<file path="src/rtl/baby_ram_arbiter.sv">
// baby_ram_arbiter: shares the 32 x 32 program/data store between the
// Manchester Baby core and a host loader/debug port.
//
// The host gets bounded bursts of store access. While the host owns the store,
// the core is held through core_stall_o, so the chip clock keeps running.
//
// Ports:
//   clock, reset_i          design clock, async active-high reset
//   core_addr_i/rw_en_i/data_i   core-side store request
//   core_data_o             store read data to the core (always passed through)
//   core_stall_o            core must hold state this cycle
//   host_req_i/we_i/addr_i/wdata_i  host transfer request, held until accepted
//   host_gnt_o              host owns the store this cycle
//   host_rdata_o/rvalid_o   registered host read data and its one-cycle strobe
//   mem_addr_o/we_o/wdata_o physical store request
//   mem_rdata_i             store read data, combinational from mem_addr_o
module baby_ram_arbiter #(
    parameter int unsigned ADDR_W     = 5,
    parameter int unsigned DATA_W     = 32,
    parameter int unsigned HOST_BURST = 4
) (
    input  logic              clock,
    input  logic              reset_i,

    input  logic [ADDR_W-1:0] core_addr_i,
    input  logic              core_rw_en_i,
    input  logic [DATA_W-1:0] core_data_i,
    output logic [DATA_W-1:0] core_data_o,
    output logic              core_stall_o,

    input  logic              host_req_i,
    input  logic              host_we_i,
    input  logic [ADDR_W-1:0] host_addr_i,
    input  logic [DATA_W-1:0] host_wdata_i,
    output logic              host_gnt_o,
    output logic [DATA_W-1:0] host_rdata_o,
    output logic              host_rvalid_o,

    output logic [ADDR_W-1:0] mem_addr_o,
    output logic              mem_we_o,
    output logic [DATA_W-1:0] mem_wdata_o,
    input  logic [DATA_W-1:0] mem_rdata_i
);

    localparam int unsigned CNT_W = 4;
    // Count value at which the next transfer completes a full burst.
    localparam logic [CNT_W-1:0] LAST_CNT = CNT_W'(HOST_BURST - 1);

    typedef enum logic [1:0] {
        S_CORE  = 2'd0,
        S_HOST  = 2'd1,
        S_YIELD = 2'd2
    } state_t;

    state_t           state;
    logic [CNT_W-1:0] count;
    logic             xfer;

    // A transfer happens on any edge where the host owns the store and requests.
    assign xfer = (state == S_HOST) && host_req_i;

    // Store mux: ownership comes from the registered grant, never from host_req_i.
    always_comb begin
        mem_addr_o  = core_addr_i;
        mem_wdata_o = core_data_i;
        mem_we_o    = core_rw_en_i;
        if (host_gnt_o) begin
            mem_addr_o  = host_addr_i;
            mem_wdata_o = host_wdata_i;
            mem_we_o    = host_req_i & host_we_i;
        end
    end

    // The core simply ignores read data while it is stalled.
    assign core_data_o = mem_rdata_i;

    // Ownership FSM with burst counter and registered host read return.
    // host_gnt_o and core_stall_o are flops that track (next state == HOST).
    always_ff @(posedge clock or posedge reset_i) begin
        if (reset_i) begin
            state         <= S_CORE;
            count         <= '0;
            host_gnt_o    <= 1'b0;
            core_stall_o  <= 1'b0;
            host_rvalid_o <= 1'b0;
            host_rdata_o  <= '0;
        end else begin
            host_rvalid_o <= xfer && !host_we_i;
            if (xfer && !host_we_i) begin
                host_rdata_o <= mem_rdata_i;
            end

            case (state)
                S_CORE: begin
                    // The core finishes its current cycle; the grant starts next cycle.
                    if (host_req_i) begin
                        state        <= S_HOST;
                        host_gnt_o   <= 1'b1;
                        core_stall_o <= 1'b1;
                    end
                end
                S_HOST: begin
                    if (!host_req_i) begin
                        // Idle grant cycle: hand the store back to the core.
                        state        <= S_CORE;
                        count        <= '0;
                        host_gnt_o   <= 1'b0;
                        core_stall_o <= 1'b0;
                    end else if (count == LAST_CNT) begin
                        // Burst exhausted: force one core cycle.
                        state        <= S_YIELD;
                        count        <= '0;
                        host_gnt_o   <= 1'b0;
                        core_stall_o <= 1'b0;
                    end else begin
                        count <= count + CNT_W'(1);
                    end
                end
                S_YIELD: begin
                    if (host_req_i) begin
                        state        <= S_HOST;
                        host_gnt_o   <= 1'b1;
                        core_stall_o <= 1'b1;
                    end else begin
                        state <= S_CORE;
                    end
                end
                default: begin
                    state        <= S_CORE;
                    count        <= '0;
                    host_gnt_o   <= 1'b0;
                    core_stall_o <= 1'b0;
                end
            endcase
        end
    end

endmodule

</file>
<file path="config.mk">
export PLATFORM = asap7
export DESIGN_NAME = baby_ram_arbiter
export DESIGN_NICKNAME = d
export VERILOG_FILES = /design/src/rtl/baby_ram_arbiter.sv
export SDC_FILE = /design/constraint.sdc
export NUM_CORES = 1
export LEC_CHECK = 0
export BUFFER_PORTS_ARGS = -buffer_cell BUFx2_ASAP7_75t_R
export CAP_MARGIN = 20
export CORE_MARGIN = 1
export CORE_UTILIZATION = 42
export CORNER = BC
export DETAILED_ROUTE_END_ITERATION = 6
export GPL_TIMING_DRIVEN = 0
export PLACE_DENSITY = 0.81
export SLEW_MARGIN = 25
export SYNTH_ARGS = -nofsm -noshare
export SYNTH_HDL_FRONTEND = slang
export SYNTH_SLANG_ARGS = --single-unit
</file>
<file path="constraint.sdc">
# times in ps, capacitances in fF
create_clock -name clock -period 170 [get_ports clock]
set_input_delay 42.5 -clock clock [delete_from_list [all_inputs] [get_ports clock]]
set_output_delay 42.5 -clock clock [all_outputs]
set_load 5 [all_outputs]
</file>
# Word level (Yosys, flattened, before mapping)
# Index checks and enable logic that the tools add are counted.
totals:
  word_cells: 35
  in_bits: 111
  output_inout_bits: 105
  ff_bits: 40
op_classes:
  n_eq_ne: 6
  n_addsub: 1
  mux: 15
  n_reduce_logical: 7
  bitwise: 1
ops:
  columns: ["op", "count"]
  rows:
  - ["$mux W32", 1]
  - ["$mux W4", 2]
  - ["$pmux W4 S2", 1]
  - ["$mux W2", 3]
  - ["$pmux W2 S3", 1]
  - ["$mux W1", 5]
  - ["$mux W5", 1]
  - ["$add A4 B1 Y4 const B", 1]
  - ["$eq A4 B2 Y1 const B", 1]
  - ["$reduce_and A2 Y1", 2]
  - ["$ne A3 B2 Y1 const B", 1]
  - ["$eq A2 B1 Y1 const B", 1]
  - ["$eq A2 B2 Y1 const B", 1]
  - ["$logic_and A1 B1 Y1", 2]
  - ["$logic_not A2 Y1", 1]
  - ["$ne A2 B1 Y1 const B", 1]
  - ["$ne A2 B2 Y1 const B", 1]
  - ["$pmux W1 S2", 1]
  - ["$reduce_or A2 Y1", 1]
  - ["$and A1 B1 Y1", 1]
  - ["$logic_not A1 Y1", 1]

# Longest topological paths before layout
# Gate-level depths: netlist of the first run.
depth:
  ltp_word: 4
  ltp_mapped: 6
  mapped_depth_nobuf: 4

# Least setup slack after synthesis of the first run
# OpenSTA, ideal clock, no wires.
synth_timing:
  path_kind: "reg2out"
  from: "register host_gnt_o"
  to: "output mem_wdata_o[10]"
  t_required_ps: 127.5
  path_stages_with_launch: 5
  path_buffers: 2
  slack_ps: -4.0
  arrival_ps: 131.5
  path_cell_list: "DFFASRHQNx1 BUFx2 BUFx2 AND2x2 AO21x1"
synth_between:
  elab_chain_cells: 1
synth_lines:
  columns: ["element", "line_no", "text"]
  rows:
  - ["from (decl)", "35", "output logic host_gnt_o,"]
  - ["from (signal assigned)", "83", "host_gnt_o <= 1'b0;"]
  - ["from (signal assigned)", "98", "host_gnt_o <= 1'b1;"]
  - ["from (signal assigned)", "107", "host_gnt_o <= 1'b0;"]
  - ["$mux W32", "67", "if (host_gnt_o) begin"]
  - ["to (decl)", "41", "output logic [DATA_W-1:0] mem_wdata_o,"]
# No other way between the ends.

# Worst setup path in the final report of the first run
layout_timing:
  from: "register host_gnt_o"
  to: "output mem_we_o"
layout_between:
  elab_chain_cells: 1
layout_lines:
  columns: ["element", "line_no", "text"]
  rows:
  - ["$mux W1", "67", null]
  - ["to (decl)", "40", "output logic mem_we_o,"]
# No other way between the ends.

==> flow_metrics.py, run 1 <==
metrics = {
    "routing": {
        "wl_per_cell_um": 1.83,
        "wirelength_mm": 1.16,
        "vias": 3561,
        "detail-route-antenna-nets": 0,
        "firstDrtPassIters": 3,
        "viasPerCell": 5.64,
        "drc": 0,
        "drt_iter0_drc": 20,
    },
    "global_route": {
        "grt_max_degree": 17,
        "grt_overflow": 0,
        "grt_pass1_wl_mm": 1.74,
        "grt_pass1_vias": 3521,
        "grt_use_total": 0.109,
    },
    "finish": {
        "final_cell_mix": "224 x BUFx2, 40 x BUFx6f, 40 x DFFASRHQNx1, 40 x TIEHIx1, 39 x INVx1",
        "regArea_sq_um": 15.2,
        "final_area_sq_um": 60.7,
        "syn2layout_area_growth_pct": 68.3,
        "n_fill_cell": 422,
        "n_antenna_cell": 0,
        "drive_gt1_frac": 0.726,
        "multi_input_area_sq_um": 16.2,
        "layout.cells.most_common": "BUFx2",
        "final_cells": 631,
        "nets": 673,
    },
    "floorplanning": {
        "start_util": 0.425,
        "dieArea_sq_um": 127,
        "core_sq_um": 84.8,
        "rows": 34,
        "die_h_um": 11.3,
        "dieWidth_um": 11.3,
        "io_pins": 216,
    },
    "yosys": {
        "ys_types": 21,
        "netlist_instances": 292,
        "ys_seq_area_frac": 0.421,
        "yosysWarnings": 1,
        "synth_area_per_cell_sq_um": 0.123,
        "netlist_area_sq_um": 36.1,
        "synth-seq-cells": 40,
    },
    "outcome": {
        "violations": "negative setup slack",
        "outcome": "finished with violations",
    },
    "critical_path": {
        "crit_type": "reg -> out",
        "crit_slowest_cell": "DFFASRHQNx1",
        "path_buf_inv": 3,
        "crit_family": "buffers and inverters",
        "max_stage_delay_ps": 54,
        "path_max_fanout": 7,
        "critical_path_required_ps": 128,
        "crit_path_cell_trace": "INVx2 -> BUFx6f -> AND3x1 -> AO21x1 -> BUFx3",
        "endpoint_kind": "output port",
        "worstPathArrival_ps": 181,
        "start_kind": "flop",
    },
    "placement": {
        "dpl-instance-area_sq_um": 56.1,
        "io_buffers": 215,
        "place_inst": 616,
        "dp_hpwl_um": 912,
        "place.gp.congestion": 0.552,
    },
    "cts": {
        "ctsRootBufferMaster": "BUFx2",
        "cts-htree-levels": 2,
        "cts.path.max_buffers": 2,
        "path_clk_slew_ps": 28,
        "insertion_delay_ps": 40,
        "numClockSinks": 40,
        "cts_tree": "done",
        "numCtsBuffers": 5,
    },
    "power": {
        "leakagePower_nw": 36.9,
        "ir_drop_mv": 11.9,
        "power_density_nw_per_um2": 42900,
        "finalPower_mw": 2.60,
    },
    "timing": {
        "holdWs_ps": 15.1,
        "rsz0062_at_grt": "yes",
        "finalSetupViolCount": 40,
        "fin_ws_ps": -53.2,
        "fmax_mhz": 4480,
        "worst_slew_pin_slew_ps": 98.2,
        "finalCriticalPeriod_ps": 223,
        "min_period_over_period": 1.31,
        "finClkSkew_ps": 3.42,
        "slew_headroom": 0.693,
        "finalMaxSlewViolations": 0,
        "hold_viol_final": 0,
        "fin_tns_setup_ps": -1971,
    },
    "flow_run": {
        "drv_cap": 0,
    },
    "worst_hold_path": {
        "hp-class": "in -> reg",
    },
}
==> registers in the layout (all words and copies together) (netlist names) <==
| register | flops |
|---|---|
| count | 4 |
| host_rdata_o | 32 |
| host_rvalid_o | 1 |
| host_gnt_o | 1 |
| state | 2 |
==> Yosys cell counts (all sizes together) <==
library cell	number	area [sq um]
AO32	2	0.233
OA21	32	3.27
AO21	43	3.76
BUF	48	4.01
TIEHI	1	0.0437
AND3	2	0.175
AO22	1	0.131
NAND2	1	0.146
DFFASRHQN	40	15.2
OR4	2	0.204
AND4	2	0.204
NOR2	2	0.233
AND2	40	3.50
OR2	33	2.95
OAI21	1	0.117
OR3	1	0.0875
INV	41	1.84
==> layout make-up <==
type	instances	area share
clock inverter	2	0.00312
multi-input combinational	162	0.267
tie	40	0.0288
tap	68	0.0327
timing repair buffer	224	0.306
buffer	48	0.0738
clock buffer	6	0.00721
inverter	41	0.0305
sequential	40	0.250
==> metal layers <==
metal	global-route usage	wire length, um	vias up	part of all wire
M6	0	0	0	0
M4	0.0733	234	65	0.20
M1	-	-	1380	-
M2	0.232	385	1783	0.33
M7	0	0	-	0
M3	0.202	483	333	0.42
M5	0.0305	52	0	0.045
==> timing repair <==
action,CTS,global route
hold buffers,0,0
gates cloned,4,0
pin swaps,5,10
setup buffers,2,1
endpoints found under the setup margin,40,40
resized for setup,108,12
==> worst paths after layout <==
path / start / end / slack, ps / cells after the start
min reg2reg: count[3] / state[1] / 42 / 1
max in group asynchronous: reset_i / host_rdata_o[31] / 88 / 3
min in group asynchronous: reset_i / host_rdata_o[1] / 19 / 2
max reg2reg: state[0] / host_rdata_o[26] / 12 / 6
max: host_gnt_o / mem_we_o / -53 / 5
min: host_req_i / state[0] / 15 / 2
==> worst reg2reg max path: cells and delay by family, from the launching register on <==
| family | cells | stage delay [ps] |
|---|---|---|
| compound gates | 1 | 15 |
| buf+inv | 2 | 39 |
| flops | 1 | 46 |
| simple gates | 3 | 45 |
==> power breakdown <==
group	total (mW)	switching (mW)	internal, mW
registers	0.607	0.0616	0.545
logic	1.81	0.921	0.890
clock network	0.182	0.126	0.0566
==> kinds of logic after synthesis <==
kind of cell | Yosys count | synth area share
buffers and inverters | 89 | 0.162
AND/OR/NAND/NOR | 83 | 0.208
AO/OA/AOI/OAI | 79 | 0.208
flip-flops | 40 | 0.421
other | 1 | 0.00121
==> stage by stage <==
| step | worst slack, ps | utilization |
|---|---|---|
| finish | -53.2 | 0.716 |
| floorplan | 1.93 | - |
| global route | -60.4 | 0.716 |
| global placement | -16.8 | 0.657 |
| CTS | -52.1 | 0.707 |
| detailed placement | -17.6 | 0.662 |
No activity file was read; power rests on OpenSTA's default activity.
==> inputs of run 2 (changes only) <==
--- a/config.mk
+++ b/config.mk
@@ -13,6 +13,7 @@
 export DETAILED_ROUTE_END_ITERATION = 6
 export GPL_TIMING_DRIVEN = 0
 export PLACE_DENSITY = 0.81
+export SKIP_LAST_GASP = 1
 export SLEW_MARGIN = 25
 export SYNTH_ARGS = -nofsm -noshare
 export SYNTH_HDL_FRONTEND = slang
==> run 2 against run 1 <==
  * The flow still finishes with violations (negative setup slack)
  * Non-clock buffer count up 1
  * Setup slack worse by 0.20 ps
  * Global-route usage about the same
  * Die area unchanged
  * Final cell count up 0.16%
  * Power about the same
  * Largest power group unchanged
==> flow_metrics.py, run 2 (synthesized netlist as in run 1, its figures left out) <==
metrics = {
    "routing": {
        "detail-route-antenna-nets": 0,
        "viasPerCell": 5.66,
        "drc": 0,
        "firstDrtPassIters": 2,
        "vias": 3579,
        "wl_per_cell_um": 1.85,
        "wirelength_mm": 1.17,
        "drt_iter0_drc": 22,
    },
    "global_route": {
        "grt_pass1_wl_mm": 1.74,
        "grt_overflow": 0,
        "top_usage_layer": "M2",
        "grt_max_degree": 17,
        "m4_usage": 0.0739,
        "grt_pass1_vias": 3515,
        "use_m2": 0.232,
        "grt_use_m3": 0.202,
        "grt_use_total": 0.109,
    },
    "floorplanning": {
        "core_sq_um": 84.8,
        "die_h_um": 11.3,
        "dieArea_sq_um": 127,
        "io_pins": 216,
        "rows": 34,
        "start_util": 0.425,
        "dieWidth_um": 11.3,
    },
    "power": {
        "ir_drop_mv": 12.1,
        "finalPower_mw": 2.60,
        "leakagePower_nw": 36.6,
        "power_density_nw_per_um2": 43000,
    },
    "timing": {
        "fin_tns_setup_ps": -2007,
        "fmax_mhz": 4480,
        "finalCriticalPeriod_ps": 223,
        "worst_slew_pin_slew_ps": 98.5,
        "hold_viol_final": 0,
        "finClkSkew_ps": 3.35,
        "fin_ws_ps": -53.4,
        "holdWs_ps": 15.5,
        "finalMaxSlewViolations": 0,
        "slew_headroom": 0.692,
        "min_period_over_period": 1.31,
        "finalSetupViolCount": 40,
        "rsz0062_at_grt": "yes",
    },
    "finish": {
        "reg_top3": "host_rdata_o: 32 flops, count: 4 flops, state: 2 flops",
        "drive_gt1_frac": 0.727,
        "syn2layout_area_growth_pct": 67.7,
        "largest-register": "host_rdata_o",
        "largest_reg_flops": 32,
        "final_cell_mix": "224 x BUFx2, 40 x DFFASRHQNx1, 40 x TIEHIx1",
        "nets": 674,
        "final_area_sq_um": 60.5,
        "layout.cells.most_common": "BUFx2",
        "n_antenna_cell": 0,
        "n_fill_cell": 414,
        "final_cells": 632,
    },
    "outcome": {
        "violations": "negative setup slack",
        "outcome": "finished with violations",
    },
    "critical_path": {
        "worstPathArrival_ps": 181,
        "start_kind": "flop",
        "crit_family": "flip-flops",
        "max_stage_delay_ps": 54,
        "critical_path_required_ps": 128,
        "crit_type": "reg -> out",
        "path_max_fanout": 6,
        "cpMostUsedCell": "BUFx6f",
        "path_buf_inv": 3,
        "endpoint_kind": "output port",
        "crit_path_cell_trace": "BUFx6f -> BUFx6f -> AND2x2 -> AO21x1 -> BUFx3",
        "crit_slowest_cell": "DFFASRHQNx1",
    },
    "cts": {
        "insertion_delay_ps": 40,
        "numCtsBuffers": 5,
        "cts_tree": "done",
        "ctsRootBufferMaster": "BUFx2",
        "path_clk_slew_ps": 28,
        "cts-htree-levels": 2,
        "numClockSinks": 40,
        "cts.path.max_buffers": 2,
    },
    "placement": {
        "place_inst": 616,
        "io_buffers": 215,
        "dp_hpwl_um": 912,
        "place.gp.congestion": 0.552,
        "dpl-instance-area_sq_um": 56.1,
    },
    "flow_run": {
        "drv_cap": 0,
    },
    "worst_hold_path": {
        "hp-class": "in -> reg",
    },
}
[run 2: metrics by stage]
| step | util | setup WS [ps] |
|---|---|---|
| detailed placement | 0.662 | -17.6 |
| global route | 0.713 | -60.7 |
| CTS | 0.706 | -52.1 |
| floorplan | - | 1.93 |
| global placement | 0.657 | -16.8 |
| finish | 0.713 | -53.4 |
[run 2: report_power, final]
part | internal, mW | leakage [nW] | total (mW) | switching (mW)
combinational | 0.887 | 31.4 | 1.81 | 0.923
clock | 0.0566 | 0.408 | 0.183 | 0.126
sequential | 0.545 | 4.80 | 0.607 | 0.0616
[run 2: worst paths after layout]
kind,startpoint,end,slack [ps],cells after the start
setup reg to reg,state[0],host_rdata_o[26],13,6
hold reg to reg,count[3],state[1],43,1
hold / removal,host_req_i,state[0],15,2
min in group asynchronous,reset_i,host_rdata_o[1],18,2
max in group asynchronous,reset_i,host_rdata_o[31],88,3
setup / recovery,host_gnt_o,mem_addr_o[4],-53,5
[run 2: area by class of cell]
type                       instances  area [sq um]  area share
multi-input combinational        162          15.9       0.264
sequential                        40          15.2       0.251
clock buffer                       6         0.437     0.00723
timing repair buffer             225          18.7       0.309
clock inverter                     2         0.190     0.00313
tie                               40          1.75      0.0289
inverter                          41          1.85      0.0306
buffer                            48          4.48      0.0740
tap                               68          1.98      0.0328
[run 2: routing by layer]
layer / vias to the layer above / wire, um
M7: - / 0
M6: 0 / 0
M5: 0 / 52
M4: 66 / 233
M3: 338 / 499
M2: 1793 / 383
M1: 1382 / -
[run 2: repair_timing]
item,CTS,global route
pin swaps,5,4
endpoints found under the hold margin,0,0
setup buffers,2,2
gates resized for setup,104,9
hold buffers,0,0
gates cloned,4,0
endpoints found under the setup margin,40,40
[run 2: worst register-to-register path: cells and delay by family (launching register included)]
kind            cells  stage delay (ps)
simple gates        3               45
compound gates      1               15
buf+inv             2               39
flops               1               46
==> inputs of run 3 (changes only) <==
--- a/config.mk
+++ b/config.mk
@@ -12,7 +12,7 @@
 export CORNER = BC
 export DETAILED_ROUTE_END_ITERATION = 6
 export GPL_TIMING_DRIVEN = 0
-export PLACE_DENSITY = 0.81
+export PLACE_DENSITY = 0.79
 export SKIP_LAST_GASP = 1
 export SLEW_MARGIN = 25
 export SYNTH_ARGS = -nofsm -noshare
==> run 3 against run 2 <==
  * The run still ends with negative setup slack unresolved
  * Cell area up 0.34%
  * Fmax down 0.67%
  * Non-clock buffer count down 3
  * Combinational power about the same
  * Critical endpoint is now mem_wdata_o[25]
==> flow_metrics.py, run 3 (synthesized netlist as in run 1, its figures left out) <==
metrics = {
    "routing": {
        "drc": 0,
        "m4_length_um": 237,
        "detail-route-antenna-nets": 0,
        "drt_iter0_drc": 37,
        "m3_length_um": 503,
        "wirelength_mm": 1.18,
        "firstDrtPassIters": 2,
        "viasPerCell": 5.68,
        "vias": 3566,
        "wl_m2_um": 388,
        "wl_per_cell_um": 1.88,
    },
    "critical_path": {
        "path_max_fanout": 7,
        "start_kind": "flop",
        "critical_path_required_ps": 128,
        "r2r_start": "state[0]",
        "crit_type": "reg -> out",
        "endpoint_kind": "output port",
        "timing.rr.end": "host_rdata_o[19]",
        "worstPathArrival_ps": 182,
        "ff2ff_path_depth": 6,
        "reg2reg_setup_slack_ps": 13,
    },
    "global_route": {
        "grt_pass1_wl_mm": 1.73,
        "use_m2": 0.226,
        "grt_use_total": 0.108,
        "grt_use_m3": 0.207,
        "grt_max_degree": 17,
        "grt_pass1_vias": 3481,
        "m4_usage": 0.0736,
        "grt_overflow": 0,
        "top_usage_layer": "M2",
    },
    "floorplanning": {
        "dieWidth_um": 11.3,
        "rows": 34,
        "dieArea_sq_um": 127,
        "io_pins": 216,
        "core_sq_um": 84.8,
        "die_h_um": 11.3,
        "start_util": 0.425,
    },
    "finish": {
        "nets": 671,
        "layout.cells.most_common": "BUFx2",
        "n_antenna_cell": 0,
        "syn2layout_area_growth_pct": 68.3,
        "reg_top3": "host_rdata_o: 32 flops, count: 4 flops, state: 2 flops",
        "largest-register": "host_rdata_o",
        "largest_reg_flops": 32,
        "drive_gt1_frac": 0.725,
        "final_area_sq_um": 60.7,
        "final_cell_mix": "227 x BUFx2, 40 x DFFASRHQNx1, 40 x TIEHIx1",
    },
    "power": {
        "switchingPower_mw": 1.10,
        "combinationalPowerShare": 0.689,
        "power.share.clock": 0.077,
        "ir_drop_mv": 11.9,
        "power_frac_seq": 0.233,
        "p_int_mw": 1.49,
        "leakagePower_nw": 37.1,
        "sw_frac_of_total": 0.425,
        "power_density_nw_per_um2": 42900,
    },
    "cts": {
        "insertion_delay_ps": 39,
        "numClockSinks": 40,
        "ctsRootBufferMaster": "BUFx2",
        "cts_tree": "done",
        "numCtsBuffers": 5,
        "cts.path.max_buffers": 2,
        "path_clk_slew_ps": 28,
        "cts-htree-levels": 2,
        "cts_hold_buf": 0,
    },
    "placement": {
        "dp_hpwl_um": 938,
        "dpl-instance-area_sq_um": 56.1,
        "place.gp.congestion": 0.556,
        "io_buffers": 215,
    },
    "timing": {
        "worst_slew_pin_slew_ps": 65.0,
        "hold_viol_final": 0,
        "finClkSkew_ps": 3.14,
        "finalMaxSlewViolations": 0,
        "finalSetupViolCount": 40,
        "min_period_over_period": 1.32,
        "fin_ws_ps": -54.9,
        "finalCriticalPeriod_ps": 225,
        "holdWs_ps": 11.7,
        "rsz0062_at_grt": "yes",
        "fmax_mhz": 4450,
        "slew_headroom": 0.797,
    },
    "outcome": {
        "outcome": "finished with violations",
        "violations": "negative setup slack",
    },
    "worst_hold_path": {
        "hp-class": "in -> async",
    },
    "flow_run": {
        "drv_cap": 0,
    },
}
## run 3: changes by cell type in the layout (fill, tap and decap cells not counted)
cell,delta
AND2x2,-12
AND2x4,+12
BUFx10,+1
BUFx12,+1
BUFx2,+3
BUFx3,-1
BUFx4f,-2
BUFx6f,-5
INVx5,-1
## run 3: final cells by class
type	instances	area, sq um
well taps	68	1.98
multi-input cells	162	16.6
plain buffers	48	4.32
clock inverters	1	0.0875
tie cells	40	1.75
inverters	41	1.85
flip-flops and latches	40	15.2
fillers	438	24.1
repair buffers	222	18.3
clock buffers	6	0.598
## run 3: routing by layer
metal,vias to the layer above,part of all wire
M1,1375,-
M2,1799,0.33
M4,69,0.20
M3,323,0.43
M7,-,0
M5,0,0.043
M6,0,0
## run 3: stage by stage
step                setup WS, ps  power (mW)  setup TNS (ps)   util  cells
floorplan                   1.93        1.72               0      -    331
global placement           -16.9        2.15            -329  0.657    614
detailed placement         -18.2        2.16            -355  0.662    616
CTS                        -54.3        2.59           -2044  0.711    629
global route               -60.5        2.67           -2263  0.716    628
finish                     -54.9        2.60           -2008  0.716    628
## run 3: power by group through the flow
stage / sequential, mW / combinational, mW / clock [mW]
6_report: 0.607 / 1.79 / 0.201
5_1_grt: 0.614 / 1.85 / 0.212
4_1_cts: 0.608 / 1.78 / 0.203
3_5_place_dp: 0.616 / 1.55 / 0
3_3_place_gp: 0.614 / 1.53 / 0
2_1_floorplan: 0.609 / 1.11 / 0
## run 3: worst max-delay path by stage
stage,start,endpoint,cells past startpoint
floorplan,host_gnt_o,mem_wdata_o[10],4
global placement,host_gnt_o,mem_wdata_o[19],5
detailed placement,host_gnt_o,mem_wdata_o[25],5
CTS,host_gnt_o,mem_wdata_o[20],5
global route,host_gnt_o,mem_wdata_o[25],5
finish,host_gnt_o,mem_wdata_o[25],5
## run 3: worst max-delay path, stage by stage (launching register included)
cell	delay (ps)
DFFASRHQNx1	56
BUFx6f	22
BUFx6f	16
AND2x4	13
AO21x2	19
BUFx6f	15
## run 3: what timing repair did
| action | 4_1_cts | 5_1_grt |
|---|---|---|
| pin swaps | 12 | 10 |
| setup buffers | 3 | 0 |
| gates cloned | 3 | 0 |
| endpoints found under the setup margin | 40 | 40 |
| resized for setup | 103 | 10 |
